--- src/rtl/fetch_unit.sv ---
`default_nettype none
// ============================================================================
// Module   : fetch_unit
// Brief    : Two-cycle fetch/issue front end for a 16-bit program ROM.
//            Optional macro FETCH_ILLEGAL_TRAP_EN traps illegal opcodes.
// Revision : 1.0  initial release
// ============================================================================
module fetch_unit #(
  parameter logic [7:0] RST_PC = 8'h00
) (
  input  logic        clk,
  input  logic        rst,
  input  logic        run,
  output logic        rom_rd,
  output logic [7:0]  rom_addr,
  input  logic [15:0] rom_data,
  output logic        instr_valid,
  input  logic        instr_ready,
  output logic [3:0]  opcode,
  output logic [3:0]  rd_idx,
  output logic [3:0]  rs_idx,
  output logic [7:0]  imm,
  output logic [7:0]  issue_pc,
  input  logic        br_taken,
  output logic        halted,
  output logic        illegal
);

  localparam logic [3:0] c_OP_HALT = 4'hF;
  localparam logic [3:0] c_OP_JZ   = 4'h6;

  typedef enum logic [2:0] {
    S_IDLE  = 3'd0,
    S_FETCH = 3'd1,
    S_ISSUE = 3'd2,
`ifdef FETCH_ILLEGAL_TRAP_EN
    S_HALT  = 3'd3,
    S_TRAP  = 3'd4
`else
    S_HALT  = 3'd3
`endif
  } state_t;

  state_t      r_state;
  logic [7:0]  r_pc;
  logic [15:0] r_ir;
  logic [7:0]  w_pc_inc;
  logic [7:0]  w_next_pc;
  logic [3:0]  w_cap_op;
  logic        w_cap_legal;
  logic        w_handshake;

  // Decoded fields are straight slices of the instruction register, so they
  // stay stable for as long as the IR is held through an ISSUE stall.
  assign opcode = r_ir[15:12];
  assign rd_idx = r_ir[11:8];
  assign rs_idx = r_ir[7:4];
  assign imm    = r_ir[7:0];

  assign w_pc_inc    = r_pc + 8'd1;
  assign w_cap_op    = rom_data[15:12];
  assign w_handshake = instr_valid & instr_ready;
  assign w_next_pc   = ((r_ir[15:12] == c_OP_JZ) && br_taken) ? r_ir[7:0] : r_pc;

  always_comb begin
    w_cap_legal = 1'b0;
    case (w_cap_op)
      4'h2, 4'h3, 4'h4, 4'h5, 4'h6, 4'h7, 4'h8: w_cap_legal = 1'b1;
      default:                                w_cap_legal = 1'b0;
    endcase
  end

`ifdef FETCH_ILLEGAL_TRAP_EN
  logic r_illegal;
  assign illegal = r_illegal;
`else
  assign illegal = 1'b0;
`endif

  always_ff @(posedge clk) begin
    if (rst) begin
      r_state     <= S_IDLE;
      r_pc        <= RST_PC;
      r_ir        <= 16'h0000;
      rom_rd      <= 1'b0;
      rom_addr    <= RST_PC;
      instr_valid <= 1'b0;
      issue_pc    <= RST_PC;
      halted      <= 1'b0;
`ifdef FETCH_ILLEGAL_TRAP_EN
      r_illegal   <= 1'b0;
`endif
    end else begin
      case (r_state)
        S_IDLE: begin
          if (run) begin
            r_state  <= S_FETCH;
            rom_rd   <= 1'b1;
            rom_addr <= r_pc;
          end
        end

        S_FETCH: begin
          rom_rd   <= 1'b0;
          r_ir     <= rom_data;
          issue_pc <= r_pc;
          r_pc     <= w_pc_inc;
          if (w_cap_op == c_OP_HALT) begin
            r_state <= S_HALT;
            halted  <= 1'b1;
          end else if (w_cap_legal) begin
            r_state     <= S_ISSUE;
            instr_valid <= 1'b1;
          end else begin
`ifdef FETCH_ILLEGAL_TRAP_EN
            r_state   <= S_TRAP;
            r_illegal <= 1'b1;
`else
            // Skip the bad word and fetch the next one straight away.
            r_state  <= S_FETCH;
            rom_rd   <= 1'b1;
            rom_addr <= w_pc_inc;
`endif
          end
        end

        S_ISSUE: begin
          if (w_handshake) begin
            instr_valid <= 1'b0;
            r_pc        <= w_next_pc;
            if (run) begin
              r_state  <= S_FETCH;
              rom_rd   <= 1'b1;
              rom_addr <= w_next_pc;
            end else begin
              r_state <= S_IDLE;
            end
          end
        end

        S_HALT: r_state <= S_HALT;

`ifdef FETCH_ILLEGAL_TRAP_EN
        S_TRAP: r_state <= S_TRAP;
`endif

        default: r_state <= S_IDLE;
      endcase
    end
  end

endmodule
`default_nettype wire

--- config.mk ---
export PLATFORM = ihp-sg13g2
export DESIGN_NAME = fetch_unit
export DESIGN_NICKNAME = d
export VERILOG_FILES = /design/src/rtl/fetch_unit.sv
export SDC_FILE = /design/constraint.sdc
export NUM_CORES = 1
export LEC_CHECK = 0
export BUFFER_PORTS_ARGS = -buffer_cell sg13g2_buf_2
export CORE_MARGIN = 20
export CORE_UTILIZATION = 25
export CTS_CLUSTER_DIAMETER = 60
export DETAILED_ROUTE_END_ITERATION = 6
export SYNTH_ARGS = -nofsm -noshare
export SYNTH_HDL_FRONTEND = slang
export SYNTH_SLANG_ARGS = --single-unit
--- constraint.sdc ---
create_clock -name clk -period 1.45 [get_ports clk]
set_input_delay 0.29 -clock clk [delete_from_list [all_inputs] [get_ports clk]]
set_output_delay 0.29 -clock clk [all_outputs]
set_load 0.02 [all_outputs]
==> results of run 1 <==
[final timing paths]
kind	to
min reg2reg	rom_addr[2]$_SDFFE_PP0P_
min	r_ir[4]$_SDFFE_PP0P_
max	r_pc[5]$_SDFFE_PP0P_
max reg2reg	r_pc[5]$_SDFFE_PP0P_
[worst reg2reg max path, stage by stage (launching register included)]
cell and delay (ns):
dfrbpq_1 0.27, inv_1 0.16, o21ai_1 0.38, nand3b_1 0.18, o21ai_1 0.07, a221oi_1 0.09
[layout by cell type, fill, tap and decap left out, drive strengths merged, types with 2 or more instances in the layout]
master and n:
a21o 2, a21oi 40, a221oi 8, a22oi 3
and2 6, buf 102, dfrbpq 45, inv 16
mux2 4, nand2 66, nand2b 7, nand3 13
nand3b 4, nand4 6, nor2 14, nor2b 9
nor3 9, nor4 5, o21ai 23, or3 3
or4 2, tiehi 45, xnor2 2
[state kept, by name, summed over array words and instances (netlist names)]
signal and flops:
rom_rd 1, r_ir 16, halted 1, rom_addr 8, issue_pc 8, instr_valid 1, r_state 2, r_pc 8
[power groups by stage]
stage | logic, uW | clock network, uW | registers (uW)
3_3_place_gp | 371 | 0 | 1830
5_1_grt | 418 | 581 | 1810
3_5_place_dp | 377 | 0 | 1830
4_1_cts | 379 | 543 | 1810
6_report | 376 | 519 | 1810
2_1_floorplan | 208 | 0 | 1850
[per-layer routing]
layer | GRT usage [%] | vias to the layer above | part of all wire (%)
Metal5 | 0 | - | 0
Metal4 | 0 | 0 | 2.1
Metal3 | 8.11 | 44 | 46
Metal2 | 11.8 | 1124 | 52
Metal1 | - | 1320 | -
[cells by family after synthesis]
| logic type | synth area share (%) |
|---|---|
| XOR/XNOR | 0.935 |
| AND/OR/NAND/NOR | 27.9 |
| flip-flops | 47.4 |
| buffers and inverters | 5.92 |
| AO/OA/AOI/OAI | 16.0 |
| multiplexers | 1.60 |
| other | 0.312 |
[cells in the mapped netlist (all sizes together)]
| master | number | area share (%) |
|---|---|---|
| nand2 | 66 | 10 |
| dfrbpq | 45 | 47 |
| a21oi | 40 | 7.8 |
| buf | 26 | 4.4 |
| o21ai | 23 | 4.5 |
| nor2 | 14 | 2.2 |
| inv | 13 | 1.5 |
| nand3 | 13 | 2.5 |
| nor2b | 9 | 1.8 |
| nor3 | 9 | 1.9 |
| a221oi | 8 | 2.5 |
| nand2b | 7 | 1.6 |
| and2 | 6 | 1.2 |
| nand4 | 6 | 1.4 |
| nor4 | 5 | 1.4 |
| mux2 | 4 | 1.6 |
| nand3b | 4 | 1.1 |
| a22oi | 3 | 0.70 |
| or3 | 3 | 0.90 |
| a21o | 2 | 0.55 |
| or4 | 2 | 0.70 |
| xnor2 | 2 | 0.62 |
| and3 | 1 | 0.27 |
| and4 | 1 | 0.31 |
| or2 | 1 | 0.19 |
| tiehi | 1 | 0.16 |
| tielo | 1 | 0.16 |
| xor2 | 1 | 0.31 |
[metrics by stage]
step | total power (uW) | area (um^2) | std cells | util (%) | worst slack [ns]
2_1_floorplan | 2060 | 4980 | 360 | - | 0.225
3_3_place_gp | 2200 | 5560 | 427 | 30.9 | 0.150
3_5_place_dp | 2210 | 5560 | 427 | 30.9 | 0.112
4_1_cts | 2730 | 5710 | 439 | 31.8 | 0.178
5_1_grt | 2810 | 5710 | 439 | 31.8 | 0.0479
6_report | 2700 | 5710 | 439 | 31.8 | 0.169
[layout make-up]
class / count / area, um^2 / area share (%)
multi-input combinational: 230 / 2160 / 37.9
sequential: 45 / 2200 / 38.6
inverter: 13 / 70.8 / 1.24
tie: 46 / 334 / 5.85
timing repair buffer: 93 / 791 / 13.9
clock buffer: 9 / 131 / 2.29
clock inverter: 3 / 16.3 / 0.286
==> metrics.yaml, run 1 <==
critical_path:
  critical_path_class: "reg -> reg"
  reg2regPathDepth: 5
  path_common_cell: "o21ai_1"
  cp-start-kind: "register"
  required_ns: 1.56
  crit_fanout: 8
  critPathLaunch: "r_state[1]$_SDFFE_PP0P_"
  path_cells: "inv_1 > o21ai_1 > nand3b_1 > o21ai_1 > a221oi_1"
  crit_buf_inv: 1
  crit_arrival_ns: 1.39
  r2r_start: "r_state[1]$_SDFFE_PP0P_"
  worst-r2r-setup-slack_ns: 0.17
  path_delay_family: "compound AO/OA/AOI/OAI gates"
  cp_slowest_stage_delay_ns: 0.38
  crit_cells: 5
  crit_path_end_kind: "register"
  cpMaxStageDelayCell: "o21ai_1"
timing:
  min_period_ns: 1.28
  fmax_mhz: 780
  rsz0062_at_grt: "false"
  setup_tns_ns: 0
  tightest_slew_ns: 0.425
  slew_viol_final: 0
  fanout_violations: 0
  relSlewSlack_pct: 83.1
  fin_hold_ws_ns: 0.216
  finalSetupViolations: 0
  final-hold-violation-count: 0
  period_share_pct: 88.4
  fin_skew_ns: 0.00736
clock_tree:
  hold_buffers: 0
  path_clk_slew_ns: 0.05
  ctsResizeCount: 0
  cts.sink_count: 45
  cts_buffers: 9
  cts_setup_buffers: 0
  clk_latency_ns: 0.24
  cts_root_buffer: "buf_4"
  clock_path_buffers: 2
  cts_tree: "built"
  htreeDepth: 3
min_path:
  min_path_cells: 3
  worstHoldPathType: "in -> reg"
  worstHoldStart: "rom_data[4]"
route:
  wl_metal3_mm: 5.02
  viasPerCell: 5.67
  wl_metal2_mm: 5.63
  drc: 0
  wl_metal4_um: 231
  routed_wl_mm: 10.9
  dr.pass1.iters: 4
  drt_iter0_drc: 126
  ant_nets: 0
  wl_per_cell_um: 24.8
  vias: 2488
floorplanning:
  core_region_area_um2: 18000
  die_height_um: 176
  start_util_pct: 25.9
  die_area_um2: 31100
  io_pins: 61
  rows: 35
  die_w_um: 176
  taps: 0
pwr:
  p_leak_uw: 0.780
  p_int_uw: 2140
  clkPwrFrac_pct: 19.2
  irDropWorstVdd_uv: 12900
  p_sw_uw: 559
  p_comb_share_pct: 13.9
  powerDensity_nw_per_um2: 473
  switching_share_pct: 20.7
  pwr-share-seq_pct: 66.9
placement:
  dp_hpwl_mm: 8.85
  place_congestion: 0.518
  port-buffer-count: 59
finish:
  final_nets: 459
  final.fill_count: 1234
  syn_to_final_growth_pct: 22.6
  drive_above_1_share_pct: 19.1
  diodes: 0
global_route:
  grtUsageTotal_pct: 4.87
  grt_pass1_vias: 2519
  grt_max_degree: 9
  grt_pass1_wl_mm: 16.8
  antenna_found_initial: 0
  grt_overflow: 0
synth:
  avgSynthCellArea_um2: 14.7
  yosysWarnings: 1
  yosysSeqAreaShare_pct: 47.4
  ys_seq_elements: 45
  syn_inst: 316
  synth_cell_types: 37
  netlist_area_um2: 4660
flow_run:
  maxCapViolations: 0
status:
  status: "finished clean"
Note: power is estimated with default switching activity, not from simulation.
==> run 2, diff against run 1 <==
--- a/config.mk
+++ b/config.mk
@@ -10,6 +10,7 @@
 export CORE_UTILIZATION = 25
 export CTS_CLUSTER_DIAMETER = 60
 export DETAILED_ROUTE_END_ITERATION = 6
+export SETUP_SLACK_MARGIN = 0.2
 export SYNTH_ARGS = -nofsm -noshare
 export SYNTH_HDL_FRONTEND = slang
 export SYNTH_SLANG_ARGS = --single-unit
==> run 2 against run 1 <==
First-iteration DRC count decreased by 5.6%. Total power rose by 0.77%. Worst setup slack improved by 0.11 ns. Clock skew decreased by 0.0011 ns. Flip-flop and latch count is the same. Die area unchanged. Global-route usage unchanged. Count of clock-buffer cells in the layout unchanged. Combinational power grew 5%. Via count increased by 2.6%. Final cell count up 1.8%.
==> metrics.yaml, run 2 (synthesized netlist as in run 1, its figures left out) <==
critical_path:
  reg2regPathDepth: 6
  path_cells: "buf_2 > buf_1 > nand3_1 > a221oi_1 > nand4_1 > o21ai_1"
  cp_slowest_stage_delay_ns: 0.21
  required_ns: 1.57
  critPathLaunch: "r_state[0]$_SDFFE_PP0P_"
  r2r_start: "r_state[0]$_SDFFE_PP0P_"
  crit_arrival_ns: 1.29
  cpMaxStageDelayCell: "dfrbpq_2"
  critical_path_class: "reg -> reg"
  cp-start-kind: "register"
  critical_path.endpoint: "rom_addr[2]$_SDFFE_PP0P_"
  r2r-end: "rom_addr[2]$_SDFFE_PP0P_"
  crit_path_end_kind: "register"
  crit_fanout: 8
  worst-r2r-setup-slack_ns: 0.28
floorplanning:
  die_height_um: 176
  die_w_um: 176
  start_util_pct: 25.9
  taps: 0
  core_region_area_um2: 18000
  die_area_um2: 31100
  io_pins: 61
  rows: 35
timing:
  tightest_slew_ns: 0.218
  min_period_ns: 1.17
  fin_skew_ns: 0.00625
  final-hold-violation-count: 0
  setup_ws_ns: 0.283
  finalSetupViolations: 0
  setup_tns_ns: 0
  rsz0062_at_grt: "false"
  fanout_violations: 0
  fmax_mhz: 857
  slew_viol_final: 0
  period_share_pct: 80.5
  relSlewSlack_pct: 91.3
clock_tree:
  hold_buffers: 0
  cts.sink_count: 45
  clk_latency_ns: 0.24
  clock_path_buffers: 2
  htreeDepth: 3
  path_clk_slew_ns: 0.05
  cts_root_buffer: "buf_4"
  cts_buffers: 9
  cts_tree: "built"
route:
  ant_nets: 0
  viasPerCell: 5.71
  routed_wl_mm: 11.0
  drc: 0
  vias: 2553
  drt_iter0_drc: 119
  dr.pass1.iters: 4
  wl_per_cell_um: 24.6
pwr:
  pwr-share-seq_pct: 66.5
  irDropWorstVdd_uv: 12900
  powerDensity_nw_per_um2: 468
  p_int_uw: 2160
  power.total_uw: 2720
  switching_share_pct: 20.6
  clkPwrFrac_pct: 19.0
  p_sw_uw: 562
  p_comb_share_pct: 14.5
  p_leak_uw: 0.777
global_route:
  grt_overflow: 0
  grt_pass1_wl_mm: 16.8
  grt_pass1_vias: 2522
  grt_max_degree: 9
  grtUsageTotal_pct: 4.87
  antenna_found_initial: 0
finish:
  layout_common_cells: "66 x buf_2, 65 x nand2_1, 45 x tiehi"
  final_nets: 467
  largest-register: "r_ir"
  design_area_um2: 5820
  syn_to_final_growth_pct: 25.0
  final_common_cell: "buf_2"
  final.fill_count: 1222
  largest_reg_flops: 16
  drive_above_1_share_pct: 21.0
  diodes: 0
placement:
  place_congestion: 0.518
  post-place-ws_ns: 0.112
  place_area_um2: 5560
  dp_hpwl_mm: 8.85
  port-buffer-count: 59
min_path:
  worstHoldPathType: "in -> reg"
flow_run:
  maxCapViolations: 0
status:
  status: "finished clean"
==> run 2: layer usage <==
metal | vias up | routed length, um | global-route usage [%] | part of all wire [%]
Metal2 | 1134 | 5630 | 11.8 | 51
Metal3 | 77 | 5020 | 8.11 | 46
Metal4 | 2 | 325 | 0 | 3.0
Metal5 | - | 2 | 0 | 0.018
Metal1 | 1340 | - | - | -
==> run 2: repair_timing <==
action,4_1_cts,5_1_grt
gates resized for setup,2,8
cloned,0,0
setup buffers,1,7
setup endpoints to repair,4,28
pin swaps,0,1
endpoints found under the hold margin,0,0
==> run 2: worst min-delay path by stage <==
stage                                   startpoint                        to  slack (ns)  depth (start not counted)
after global routing                   rom_data[0]      r_ir[0]$_SDFFE_PP0P_        0.18                          3
after global placement    rom_addr[2]$_SDFFE_PP0P_  rom_addr[2]$_SDFFE_PP0P_        0.28                          2
after detailed placement  rom_addr[2]$_SDFFE_PP0P_  rom_addr[2]$_SDFFE_PP0P_        0.29                          2
final                                  rom_data[4]      r_ir[4]$_SDFFE_PP0P_        0.22                          3
after CTS                              rom_data[6]      r_ir[6]$_SDFFE_PP0P_        0.19                          3
after floorplan               r_pc[3]$_SDFFE_PP0P_  issue_pc[3]$_SDFFE_PP0P_        0.30                          2
==> run 2: final cells by class <==
class	instances	area, um^2	share of cell area (%)
Sequential cell	45	2210	38.0
Multi-Input combinational cell	230	2180	37.4
Timing Repair Buffer	101	884	15.2
Tie cell	46	334	5.74
Clock buffer	9	131	2.24
Inverter	13	70.8	1.22
Clock inverter	3	16.3	0.281
==> run 2: stage by stage <==
stage               util (%)  hold WS [ns]  std cells
finish                  32.4         0.216        447
global route            32.4         0.183        447
CTS                     31.9         0.194        440
detailed placement      30.9         0.289        427
global placement        30.9         0.283        427
floorplan                  -         0.302        360
==> run 2: critical path: cells and delay by family (launching register included) <==
kind	cells	cell delay, ns
compound gates	2	0.26
flops	1	0.21
simple gates	2	0.30
buf+inv	2	0.28
==> run 2: power by group through the flow <==
stage / Clock [uW] / Sequential, uW / Combinational [uW]
floorplan: 0 / 1850 / 208
global placement: 0 / 1830 / 371
detailed placement: 0 / 1830 / 377
CTS: 543 / 1810 / 386
global route: 581 / 1820 / 439
finish: 516 / 1810 / 395
==> run 3, diff against run 2 <==
==> constraint.sdc (replaced) <==
create_clock -name clk -period 1 [get_ports clk]
set_input_delay 0.2 -clock clk [delete_from_list [all_inputs] [get_ports clk]]
set_output_delay 0.2 -clock clk [all_outputs]
set_load 0.02 [all_outputs]
==> run 3 against run 2 <==
The run now ends with negative setup slack unresolved. Count of clock-buffer cells in the layout rose by 4. Total power rose by 61%. Clock power rose by 57%. Combinational power rose by 140%. Final cell count rose by 18%. Wire length rose by 11%. Worst setup slack got worse by 0.43 ns. Sequential power rose by 45%. Non-clock buffer count rose by 75. Core utilization rose by 8.3 points. Worst hold slack got worse by 0.075 ns. First-iteration DRC count fell by 13%. Critical path type unchanged. Critical endpoint is now r_pc[7]$_SDFFE_PP0P_.
==> metrics.yaml, run 3 (synthesized netlist as in run 1, its figures left out) <==
status:
  status: "finished with violations"
  violations: "negative setup slack"
timing:
  finalSetupViolations: 28
  setup_tns_ns: -2.03
  fin_skew_ns: 0.00717
  tightest_slew_ns: 0.198
  final-hold-violation-count: 0
  fmax_mhz: 871
  min_period_ns: 1.15
  rsz0062_at_grt: "true"
  setup_ws_ns: -0.148
  slew_viol_final: 0
  relSlewSlack_pct: 92.1
  period_share_pct: 115
  fanout_violations: 0
finish:
  diodes: 0
  seq_area_um2: 2240
  largest_reg_flops: 16
  drive_above_1_share_pct: 34.8
  layout_common_cells: "78 x buf_1, 60 x buf_2, 45 x tiehi"
  multi_input_area_um2: 2360
  final.fill_count: 1122
  design_area_um2: 7310
  syn_to_final_growth_pct: 57.0
  final_nets: 542
  finish.utilization_pct: 40.7
  final_common_cell: "buf_1"
  largest-register: "r_ir"
pwr:
  p_int_uw: 3470
  p_comb_share_pct: 21.6
  p_sw_uw: 925
  clkPwrFrac_pct: 18.5
  irDropWorstVdd_uv: 10900
  pwr-share-seq_pct: 59.9
  powerDensity_nw_per_um2: 601
  p_leak_uw: 0.716
  switching_share_pct: 21.1
route:
  dr.pass1.iters: 4
  top_layer: "Metal4"
  wl_metal3_mm: 5.15
  drt_iter0_drc: 103
  ant_nets: 0
  wl_metal4_um: 509
  vias: 2831
  drc: 0
  routed_wl_mm: 12.2
  viasPerCell: 5.38
  wl_metal2_mm: 6.50
  wl_per_cell_um: 23.1
critical_path:
  path_cells: "nand2b_2 > buf_8 > nor4_2 > buf_2 > o21ai_1 > a221oi_1 > nor2_1"
  cpMaxStageDelayCell: "dfrbpq_2"
  path_delay_family: "simple AND/OR/NAND/NOR gates"
  cp_slowest_stage_delay_ns: 0.19
  reg2regPathDepth: 7
  required_ns: 1.11
  critical_path_class: "reg -> reg"
  crit_path_end_kind: "register"
  crit_fanout: 7
  cp-start-kind: "register"
  crit_buf_inv: 2
  crit_arrival_ns: 1.26
  critPathLaunch: "r_ir[12]$_SDFFE_PP0P_"
  crit_cells: 7
  r2r_start: "r_ir[12]$_SDFFE_PP0P_"
global_route:
  grt_pass1_vias: 2919
  antenna_found_initial: 0
  grt_pass1_wl_mm: 18.3
  grt_overflow: 0
  grtUsageTotal_pct: 5.20
  grt_max_degree: 9
min_path:
  min_path_cells: 3
  worstHoldPathType: "in -> reg"
  worstHoldStart: "rom_data[6]"
floorplanning:
  taps: 0
  core_region_area_um2: 18000
  rows: 35
  io_pins: 61
  start_util_pct: 25.9
  die_area_um2: 31100
  die_height_um: 176
  die_w_um: 176
placement:
  post-place-ws_ns: -0.189
  place_congestion: 0.519
  port-buffer-count: 59
  dp_hpwl_mm: 9.25
  place_area_um2: 6120
clock_tree:
  cts_tree: "built"
  cts_buffers: 9
  path_clk_slew_ns: 0.05
  clk_latency_ns: 0.23
  clock_path_buffers: 2
  hold_buffers: 0
  htreeDepth: 3
  cts_root_buffer: "buf_4"
  cts.sink_count: 45
flow_run:
  maxCapViolations: 0
-- run 3: cell count changes in the layout (fill, tap and decap cells not counted), sizes merged --
cell | before | now
buf | 110 | 189
-- run 3: routing by layer --
metal	global-route usage, %	up-vias
Metal4	0.278	0
Metal1	-	1490
Metal2	12.8	1253
Metal5	0	-
Metal3	8.28	88
-- run 3: repair_timing --
item,in CTS,in global routing
gates resized for setup,69,42
setup buffers,13,14
setup endpoints to repair,58,64
hold endpoints to repair,0,0
pin swaps,22,7
gates cloned,0,0
-- run 3: final timing paths --
check,endpoint,slack (ns)
worst max-delay path,r_pc[7]$_SDFFE_PP0P_,-0.15
worst min-delay path,r_ir[6]$_SDFFE_PP0P_,0.14
worst max register to register,r_pc[7]$_SDFFE_PP0P_,-0.15
worst min register to register,rom_addr[2]$_SDFFE_PP0P_,0.30
-- run 3: worst min-delay path, cell delays in order --
cell	delay, ns
buf_2	0.06
nand2_1	0.03
a21oi_1	0.05
-- run 3: per-stage QoR --
stage	hold slack, ns	total power (uW)	std cells
3_3_place_gp	0.283	3300	483
5_1_grt	0.108	4570	526
4_1_cts	0.121	4260	512
2_1_floorplan	0.306	3070	360
6_report	0.142	4390	526
3_5_place_dp	0.287	3310	483
-- run 3: final cells by class --
type                    instances  share of cell area (%)
clock inverters                 3                   0.223
repair buffers                176                    29.1
inverters                      13                   0.968
tie cells                      46                    4.57
clock buffers                  13                    2.18
flip-flops and latches         45                    30.6
multi-input cells             230                    32.3
-- run 3: power groups by stage --
stage | registers (uW) | clock network [uW] | logic, uW
after floorplan | 2690 | 0 | 376
after global placement | 2650 | 0 | 644
after detailed placement | 2650 | 0 | 654
after CTS | 2620 | 837 | 797
after global routing | 2640 | 913 | 1020
final | 2630 | 812 | 949
